$ cat src/rtl/sram_req_bridge_if.sv
// Client and SRAM22-macro signal bundle for sram_req_bridge.
// The slave modport is the bridge; the master modport is the client plus the macro.
interface sram_req_bridge_if #(
  parameter int unsigned DATA_WIDTH  = 32,
  parameter int unsigned ADDR_WIDTH  = 9,
  parameter int unsigned WMASK_WIDTH = 1
);
  logic                   req_valid;
  logic                   req_ready;
  logic                   req_we;
  logic [ADDR_WIDTH-1:0]  req_addr;
  logic [DATA_WIDTH-1:0]  req_wdata;
  logic                   resp_valid;
  logic                   resp_ready;
  logic [DATA_WIDTH-1:0]  resp_rdata;
  logic                   sram_we;
  logic [WMASK_WIDTH-1:0] sram_wmask;
  logic [ADDR_WIDTH-1:0]  sram_addr;
  logic [DATA_WIDTH-1:0]  sram_din;
  logic [DATA_WIDTH-1:0]  sram_dout;

  modport slave (
    input  req_valid, req_we, req_addr, req_wdata, resp_ready, sram_dout,
    output req_ready, resp_valid, resp_rdata, sram_we, sram_wmask, sram_addr, sram_din
  );

  modport master (
    output req_valid, req_we, req_addr, req_wdata, resp_ready, sram_dout,
    input  req_ready, resp_valid, resp_rdata, sram_we, sram_wmask, sram_addr, sram_din
  );
endinterface

$ cat src/rtl/sram_req_bridge.sv
// Valid/ready front-end for a single-port SRAM22 macro with a credit-guarded
// response FIFO capturing read data one cycle after each accepted read.
module sram_req_bridge #(
  parameter int unsigned DATA_WIDTH  = 32,
  parameter int unsigned ADDR_WIDTH  = 9,
  parameter int unsigned WMASK_WIDTH = 1,
  parameter int unsigned RESP_DEPTH  = 3
) (
  input logic              clk,
  input logic              rst,
  sram_req_bridge_if.slave bus
);
  localparam int unsigned CntW  = $clog2(RESP_DEPTH + 1);
  localparam int unsigned CntW1 = CntW + 1;
  localparam int unsigned PtrW  = (RESP_DEPTH > 1) ? $clog2(RESP_DEPTH) : 1;
  localparam logic [PtrW-1:0]  PtrMax   = PtrW'(RESP_DEPTH - 1);
  localparam logic [CntW1-1:0] DepthExt = CntW1'(RESP_DEPTH);

  logic                  fire;
  logic                  push;
  logic                  pop;
  logic                  rd_pending_q;
  logic [CntW-1:0]       count_q, count_d;
  logic [PtrW-1:0]       rd_ptr_q, rd_ptr_d;
  logic [PtrW-1:0]       wr_ptr_q, wr_ptr_d;
  logic [DATA_WIDTH-1:0] mem_q [RESP_DEPTH];

  // Ready counts the in-flight read as occupied so its data always has a slot.
  always_comb begin
    bus.req_ready  = !rst && (({1'b0, count_q} + {{CntW{1'b0}}, rd_pending_q}) < DepthExt);
    fire           = bus.req_valid && bus.req_ready;
    bus.sram_we    = fire && bus.req_we;
    bus.sram_wmask = bus.sram_we ? {WMASK_WIDTH{1'b1}} : {WMASK_WIDTH{1'b0}};
    bus.sram_addr  = bus.req_addr;
    bus.sram_din   = bus.req_wdata;
    bus.resp_valid = (count_q != '0);
    bus.resp_rdata = mem_q[rd_ptr_q];
    push           = rd_pending_q;
    pop            = bus.resp_valid && bus.resp_ready;
  end

  always_comb begin
    count_d  = count_q;
    rd_ptr_d = rd_ptr_q;
    wr_ptr_d = wr_ptr_q;
    unique case ({push, pop})
      2'b10:   count_d = count_q + 1'b1;
      2'b01:   count_d = count_q - 1'b1;
      default: count_d = count_q;
    endcase
    if (push) begin
      wr_ptr_d = (wr_ptr_q == PtrMax) ? '0 : wr_ptr_q + 1'b1;
    end
    if (pop) begin
      rd_ptr_d = (rd_ptr_q == PtrMax) ? '0 : rd_ptr_q + 1'b1;
    end
  end

  always_ff @(posedge clk or posedge rst) begin
    if (rst) begin
      rd_pending_q <= 1'b0;
      count_q      <= '0;
      rd_ptr_q     <= '0;
      wr_ptr_q     <= '0;
    end else begin
      rd_pending_q <= fire && !bus.req_we;
      count_q      <= count_d;
      rd_ptr_q     <= rd_ptr_d;
      wr_ptr_q     <= wr_ptr_d;
    end
  end

  always_ff @(posedge clk or posedge rst) begin
    if (rst) begin
      for (int i = 0; i < int'(RESP_DEPTH); i++) begin
        mem_q[i] <= '0;
      end
    end else if (push) begin
      mem_q[wr_ptr_q] <= bus.sram_dout;
    end
  end
endmodule

$ cat src/flat_wrapper.sv
// flat-port wrapper written by rule: the top's interface ports become plain ports
module sram_req_bridge_flat 
#(
  parameter int unsigned DATA_WIDTH  = 32,
  parameter int unsigned ADDR_WIDTH  = 9,
  parameter int unsigned WMASK_WIDTH = 1,
  parameter int unsigned RESP_DEPTH  = 3
)
  (clk, rst, bus_req_valid, bus_req_we, bus_req_addr, bus_req_wdata, bus_resp_ready, bus_sram_dout, bus_req_ready, bus_resp_valid, bus_resp_rdata, bus_sram_we, bus_sram_wmask, bus_sram_addr, bus_sram_din);
  sram_req_bridge_if #(.DATA_WIDTH(DATA_WIDTH), .ADDR_WIDTH(ADDR_WIDTH), .WMASK_WIDTH(WMASK_WIDTH)) bus_i ();
  input logic clk;
  input logic rst;
  input wire logic [$bits(bus_i.req_valid)-1:0] bus_req_valid;
  input wire logic [$bits(bus_i.req_we)-1:0] bus_req_we;
  input wire logic [$bits(bus_i.req_addr)-1:0] bus_req_addr;
  input wire logic [$bits(bus_i.req_wdata)-1:0] bus_req_wdata;
  input wire logic [$bits(bus_i.resp_ready)-1:0] bus_resp_ready;
  input wire logic [$bits(bus_i.sram_dout)-1:0] bus_sram_dout;
  output wire logic [$bits(bus_i.req_ready)-1:0] bus_req_ready;
  output wire logic [$bits(bus_i.resp_valid)-1:0] bus_resp_valid;
  output wire logic [$bits(bus_i.resp_rdata)-1:0] bus_resp_rdata;
  output wire logic [$bits(bus_i.sram_we)-1:0] bus_sram_we;
  output wire logic [$bits(bus_i.sram_wmask)-1:0] bus_sram_wmask;
  output wire logic [$bits(bus_i.sram_addr)-1:0] bus_sram_addr;
  output wire logic [$bits(bus_i.sram_din)-1:0] bus_sram_din;
  assign bus_i.req_valid = bus_req_valid;
  assign bus_i.req_we = bus_req_we;
  assign bus_i.req_addr = bus_req_addr;
  assign bus_i.req_wdata = bus_req_wdata;
  assign bus_i.resp_ready = bus_resp_ready;
  assign bus_i.sram_dout = bus_sram_dout;
  assign bus_req_ready = bus_i.req_ready;
  assign bus_resp_valid = bus_i.resp_valid;
  assign bus_resp_rdata = bus_i.resp_rdata;
  assign bus_sram_we = bus_i.sram_we;
  assign bus_sram_wmask = bus_i.sram_wmask;
  assign bus_sram_addr = bus_i.sram_addr;
  assign bus_sram_din = bus_i.sram_din;
  sram_req_bridge #(.DATA_WIDTH(DATA_WIDTH), .ADDR_WIDTH(ADDR_WIDTH), .WMASK_WIDTH(WMASK_WIDTH), .RESP_DEPTH(RESP_DEPTH)) u_core (.clk(clk), .rst(rst), .bus(bus_i));
endmodule
$ cat config.mk
export PLATFORM = ihp-sg13g2
export DESIGN_NAME = sram_req_bridge_flat
export DESIGN_NICKNAME = d
export VERILOG_FILES = /design/src/rtl/sram_req_bridge_if.sv /design/src/rtl/sram_req_bridge.sv /design/src/flat_wrapper.sv
export SDC_FILE = /design/constraint.sdc
export NUM_CORES = 1
export LEC_CHECK = 0
export BUFFER_PORTS_ARGS = -buffer_cell sg13g2_buf_2
export CELL_PAD_IN_SITES_DETAIL_PLACEMENT = 1
export CELL_PAD_IN_SITES_GLOBAL_PLACEMENT = 2
export CORE_MARGIN = 20
export CORE_UTILIZATION = 36
export DETAILED_ROUTE_END_ITERATION = 16
export PLACE_DENSITY = 0.78
export SETUP_SLACK_MARGIN = 0.2
export SLEW_MARGIN = 20
export SYNTH_ARGS = -nofsm -noshare
export SYNTH_HDL_FRONTEND = slang
export SYNTH_SLANG_ARGS = --single-unit
$ cat constraint.sdc
create_clock -name clk -period 4.3 [get_ports clk]
set_input_delay 0.86 -clock clk [delete_from_list [all_inputs] [get_ports clk]]
set_output_delay 0.86 -clock clk [all_outputs]
set_load 0.05 [all_outputs]
==> impl_metrics.env, run 1 <==
export IMPL_cp_required_ns=3.44
export IMPL_area_growth_pct=12.5
export IMPL_die_area_um2=39000
export IMPL_place_inst=480
export IMPL_synth_seq_area_share=0.566
export IMPL_path_clk_slew_ns=0.03
export IMPL_cp_end_kind="output port"
export IMPL_syn_nets=504
export IMPL_relSlewSlack=0.855
export IMPL_worstPathMaxFanout=8
export IMPL_grt_overflow=0
export IMPL_grt_pass1_wl_um=25600
export IMPL_cts_resized=0
export IMPL_synth_area_leaders="dfrbpq_1 (57%), mux2_1 (20%), buf_1 (4.4%), a21oi_1 (3.5%), o21ai_1 (3.5%)"
export IMPL_rows=40
export IMPL_n_antenna_cell=0
export IMPL_most_common_layout_cells="dfrbpq_1 (103), mux2_1 (96), buf_2 (72), buf_1 (51)"
export IMPL_drv_cap=0
export IMPL_wl_um=16500
export IMPL_synth_warnings=1
export IMPL_setup_slack_ns=1.69
export IMPL_start_util=0.376
export IMPL_dr_wl_metal3_um=7730
export IMPL_synth_top_cell_area_share=0.566
export IMPL_first_iter_violations=127
export IMPL_synth_seq_cells=103
export IMPL_synth_cell_types=23
export IMPL_htreeDepth=4
export IMPL_slew_viol_final=0
export IMPL_holdBufCountCts=0
export IMPL_power_density_nw_per_um2=430
export IMPL_hpwl_um=12700
export IMPL_period_share=0.607
export IMPL_cts_buffer_depth=2
export IMPL_post_route_drc_count=0
export IMPL_grt_max_degree=17
export IMPL_critPathKind="flop to output port"
export IMPL_gr_usage_all_layers=0.0580
export IMPL_drt_pass1_iter_count=4
export IMPL_crit_arrival_ns=1.75
export IMPL_io_buffers=72
export IMPL_rsz0062_at_grt="no"
export IMPL_crit_path_start_kind="flop"
export IMPL_fin_crit_ns=2.61
export IMPL_avgRoutedWirePerCell_um=32.7
export IMPL_wl_metal2_um=8660
export IMPL_cts_tree="done"
export IMPL_syn_inst=426
export IMPL_vias=3165
export IMPL_hold_ws_ns=0.315
export IMPL_cts_root_buffer_cell="buf_8"
export IMPL_die_y_um=197
export IMPL_nets=577
export IMPL_avgSynthCellArea_um2=20.9
export IMPL_mostFrequentLayoutCell="dfrbpq_1"
export IMPL_wl_metal4_um=151
export IMPL_hp_class="flop to flop"
export IMPL_boundaryPins=155
export IMPL_outcome="finished with violations"
export IMPL_fin_setup_tns_ns=0
export IMPL_cts_setup_buffers=0
export IMPL_fp_dieW_um=197
export IMPL_drive_gt1_frac=0.190
export IMPL_final_cells=506
export IMPL_p_leak_uw=0.890
export IMPL_netlist_area_um2=8920
export IMPL_cts_num_sinks=103
export IMPL_clock_fmax_ghz=0.383
export IMPL_drv_fanout=1
export IMPL_antenna_found_initial=0
export IMPL_multi_input_area_um2=3140
export IMPL_nFillCells=1537
export IMPL_tap_cells=0
export IMPL_ir_worst_vdd_mv=3.80
export IMPL_ant_nets=0
export IMPL_place_ws_ns=1.93
export IMPL_gp_congestion=0.523
export IMPL_grt_pass1_vias=3660
export IMPL_hold_viol=0
export IMPL_yosysTopAreaCell="dfrbpq_1"
export IMPL_layout_area_seq_um2=5050
export IMPL_cts_buffers=17
export IMPL_clock_skew_ns=0.00488
export IMPL_via_per_inst=6.25
export IMPL_coreArea_um2=23700
export IMPL_violations="max-fanout violations"
export IMPL_setup_viol=0
export IMPL_clock_latency_ns=0.30
export IMPL_worstMarginPinSlew_ns=0.364
worst max-delay path: stages, from the launching register on:
cell and delay [ns]:
dfrbpq_1 0.23, buf_1 0.16, buf_1 0.15, buf_1 0.17, buf_1 0.17, buf_1 0.19, a21oi_1 0.10, o21ai_1 0.10
buf_2 0.17
power by group:
part | internal [uW] | total (uW) | switching [uW]
Sequential | 1920 | 2080 | 152
Clock | 563 | 853 | 289
Combinational | 545 | 1390 | 844
Total | 3030 | 4320 | 1290
worst paths after layout:
check | from | slack (ns) | to | cells past startpoint
worst max-delay path | u_core.rd_ptr_q[1]$_DFFE_PP0P_ | 1.69 | bus_resp_rdata[3] | 8
worst min-delay path | u_core.mem_q[86]$_DFFE_PP0P_ | 0.31 | u_core.mem_q[86]$_DFFE_PP0P_ | 1
worst max register to register | u_core.push$_DFF_PP0_ | 2.75 | u_core.mem_q[71]$_DFFE_PP0P_ | 5
worst min register to register | u_core.mem_q[86]$_DFFE_PP0P_ | 0.31 | u_core.mem_q[86]$_DFFE_PP0P_ | 1
max in group asynchronous | rst | 2.45 | u_core.mem_q[94]$_DFFE_PP0P_ | 7
min in group asynchronous | rst | 0.77 | u_core.push$_DFF_PP0_ | 2
sequential cells by signal (all words and copies together), names as in the netlist:
register         count
u_core.count_q       2
u_core.mem_q        96
u_core.push          1
u_core.rd_ptr_q      2
u_core.wr_ptr_q      2
stage by stage:
step / utilization / power (uW) / instance area [um^2]
final: 0.423 / 4320 / 10000
after global routing: 0.423 / 4530 / 10000
after CTS: 0.423 / 4370 / 10000
after detailed placement: 0.389 / 3500 / 9240
after global placement: 0.389 / 3480 / 9240
after floorplan: - / 3130 / 8920
synth_stat cells:
cell type / n
a21oi_1: 34
and2_1: 1
and4_1: 1
buf_1: 54
buf_16: 3
buf_2: 7
buf_8: 5
dfrbpq_1: 103
inv_1: 4
mux2_1: 96
mux2_2: 3
nand2_1: 31
nand2_2: 1
nand2b_1: 3
nand3_1: 1
nand3b_1: 4
nor2_1: 3
nor2b_1: 33
nor2b_2: 2
nor3_1: 1
o21ai_1: 34
or2_1: 1
xnor2_1: 1
cell type report:
cell class,count,area share
clock buffer,17,0.0747
sequential,103,0.503
inverter,4,0.00235
timing repair buffer,123,0.102
clock inverter,9,0.00488
multi-input combinational,250,0.313
metal layers:
metal	vias to the layer above	part of all wire	GRT usage
Metal5	-	0	0
Metal1	1656	-	-
Metal4	0	0.0091	0.00250
Metal3	40	0.47	0.0980
Metal2	1469	0.52	0.136
kinds of logic (layout without fill, tap and decap cells):
kind of cell,after synthesis,after routing,share of synthesized area
flops,103,103,0.566
mux,99,99,0.202
simple gates,82,82,0.0797
buf+inv,73,153,0.0820
compound gates,68,68,0.0691
xor+xnor,1,1,0.00163
(Power assumes the default switching activity.)
==> run 2, diff against run 1 <==
clock period = 2.6 ns   (was 4.3 ns; I/O delays follow)
==> impl_metrics.env, run 2 (synthesized netlist as in run 1, its figures left out) <==
export IMPL_via_per_inst=6.34
export IMPL_gp_congestion=0.519
export IMPL_cp_end_kind="output port"
export IMPL_tap_cells=0
export IMPL_cts_buffer_depth=2
export IMPL_cts_setup_buffers=0
export IMPL_grt_max_degree=17
export IMPL_cts_num_sinks=103
export IMPL_hp_class="flop to flop"
export IMPL_regMostFlops="u_core.mem_q"
export IMPL_mostFrequentLayoutCell="dfrbpq_1"
export IMPL_vias=3200
export IMPL_cts_resized=0
export IMPL_period_share=0.782
export IMPL_nFillCells=1537
export IMPL_grt_pass1_vias=3622
export IMPL_cp_required_ns=2.08
export IMPL_ant_nets=0
export IMPL_post_route_drc_count=0
export IMPL_hp_start="u_core.mem_q[67]$_DFFE_PP0P_"
export IMPL_r2r_cells=5
export IMPL_drt_pass1_iter_count=4
export IMPL_holdBufCountCts=0
export IMPL_rows=40
export IMPL_antenna_found_initial=0
export IMPL_busiest_layer="Metal2"
export IMPL_critPathKind="flop to output port"
export IMPL_cp_top_family="buffers and inverters"
export IMPL_n_antenna_cell=0
export IMPL_die_y_um=197
export IMPL_metal4_usage=0.00250
export IMPL_drv_fanout=1
export IMPL_avgRoutedWirePerCell_um=33.9
export IMPL_use_metal2=0.137
export IMPL_hpwl_um=13600
export IMPL_start_util=0.376
export IMPL_metal3_usage=0.103
export IMPL_clock_fmax_ghz=0.492
export IMPL_path_buf_inv=4
export IMPL_path_clk_slew_ns=0.03
export IMPL_setup_viol=0
export IMPL_clock_latency_ns=0.30
export IMPL_crit_path_start_kind="flop"
export IMPL_worstMarginPinSlew_ns=0.381
export IMPL_coreArea_um2=23700
export IMPL_slew_viol_final=0
export IMPL_grt_overflow=0
export IMPL_hold_ws_ns=0.313
export IMPL_clock_skew_ns=0.0148
export IMPL_area_growth_pct=12.4
export IMPL_worstPathMaxFanout=8
export IMPL_cts_buffers=17
export IMPL_crit_arrival_ns=1.51
export IMPL_path_cells="buf_1 -> buf_1 -> buf_1 -> a21oi_1 -> o21ai_1 -> buf_2"
export IMPL_p_leak_uw=0.888
export IMPL_violations="max-fanout violations"
export IMPL_nets=576
export IMPL_rsz0062_at_grt="no"
export IMPL_worst_path_max_delay_cell="dfrbpq_1"
export IMPL_io_buffers=72
export IMPL_r2r_start="u_core.push$_DFF_PP0_"
export IMPL_first_iter_violations=92
export IMPL_most_common_layout_cells="dfrbpq_1 (103), mux2_1 (96), buf_2 (72), buf_1 (50)"
export IMPL_gr_usage_all_layers=0.0597
export IMPL_fin_crit_ns=2.03
export IMPL_fp_dieW_um=197
export IMPL_relSlewSlack=0.848
export IMPL_die_area_um2=39000
export IMPL_worstReg2RegEnd="u_core.mem_q[28]$_DFFE_PP0P_"
export IMPL_outcome="finished with violations"
export IMPL_cts_tree="done"
export IMPL_ir_worst_vdd_mv=8.18
export IMPL_grt_pass1_wl_um=26300
export IMPL_wl_um=17100
export IMPL_cts_root_buffer_cell="buf_8"
export IMPL_drv_cap=0
export IMPL_boundaryPins=155
export IMPL_holdPathEnd="u_core.mem_q[67]$_DFFE_PP0P_"
export IMPL_fin_setup_tns_ns=0
export IMPL_drive_gt1_frac=0.190
export IMPL_holdPathStages=1
export IMPL_cpPeakStageDelay_ns=0.25
export IMPL_largest_reg_flops=96
export IMPL_hold_viol=0
export IMPL_htreeDepth=4
export IMPL_power_density_nw_per_um2=713
export IMPL_cp_common_cell="buf_1"
export IMPL_rrSetupSlack_ns=1.10
-- run 2: worst register-to-register path, stage delays in order, from the launching register on --
cell and delay [ns]:
dfrbpq_1 0.18, buf_1 0.16, nand3b_1 0.38, buf_1 0.25, buf_1 0.22, mux2_1 0.19
-- run 2: final cells by class --
| type | count | area (um^2) | share of cell area |
|---|---|---|---|
| clock buffers | 17 | 749 | 0.0747 |
| inverters | 4 | 27.2 | 0.00271 |
| repair buffers | 122 | 1020 | 0.101 |
| clock inverters | 9 | 49.0 | 0.00488 |
| multi-input cells | 250 | 3140 | 0.313 |
| flip-flops and latches | 103 | 5050 | 0.503 |
-- run 2: power by group --
group	total [uW]	switching [uW]	internal [uW]
Sequential	3450	266	3180
Clock	1390	457	931
Combinational	2320	1420	902
Total	7160	2140	5020
-- run 2: worst max-delay path by stage --
stage,startpoint,endpoint,slack (ns),depth (start not counted)
final,u_core.rd_ptr_q[1]$_DFFE_PP0P_,bus_resp_rdata[3],0.57,6
after global routing,u_core.rd_ptr_q[1]$_DFFE_PP0P_,bus_resp_rdata[3],0.40,6
after CTS,u_core.rd_ptr_q[1]$_DFFE_PP0P_,bus_resp_rdata[3],0.53,6
after detailed placement,rst,u_core.mem_q[61]$_DFFE_PP0P_,0.84,6
after global placement,u_core.rd_ptr_q[1]$_DFFE_PP0P_,bus_resp_rdata[19],0.89,5
after floorplan,rst,bus_sram_wmask,0.32,4
-- run 2: per-stage QoR --
stage               power, uW  instances   util  worst slack (ns)  area [um^2]
floorplan                5180        426      -             0.315         8930
global placement         5770        479  0.389             0.885         9230
detailed placement       5840        479  0.389             0.845         9230
CTS                      7250        505  0.423             0.535        10000
global route             7510        505  0.423             0.404        10000
finish                   7160        505  0.423             0.566        10000
-- run 2: layer usage --
metal	up-vias	routed length (um)	part of all wire
Metal1	1642	-	-
Metal2	1520	8720	0.51
Metal3	38	8160	0.48
Metal4	0	229	0.013
Metal5	-	0	0
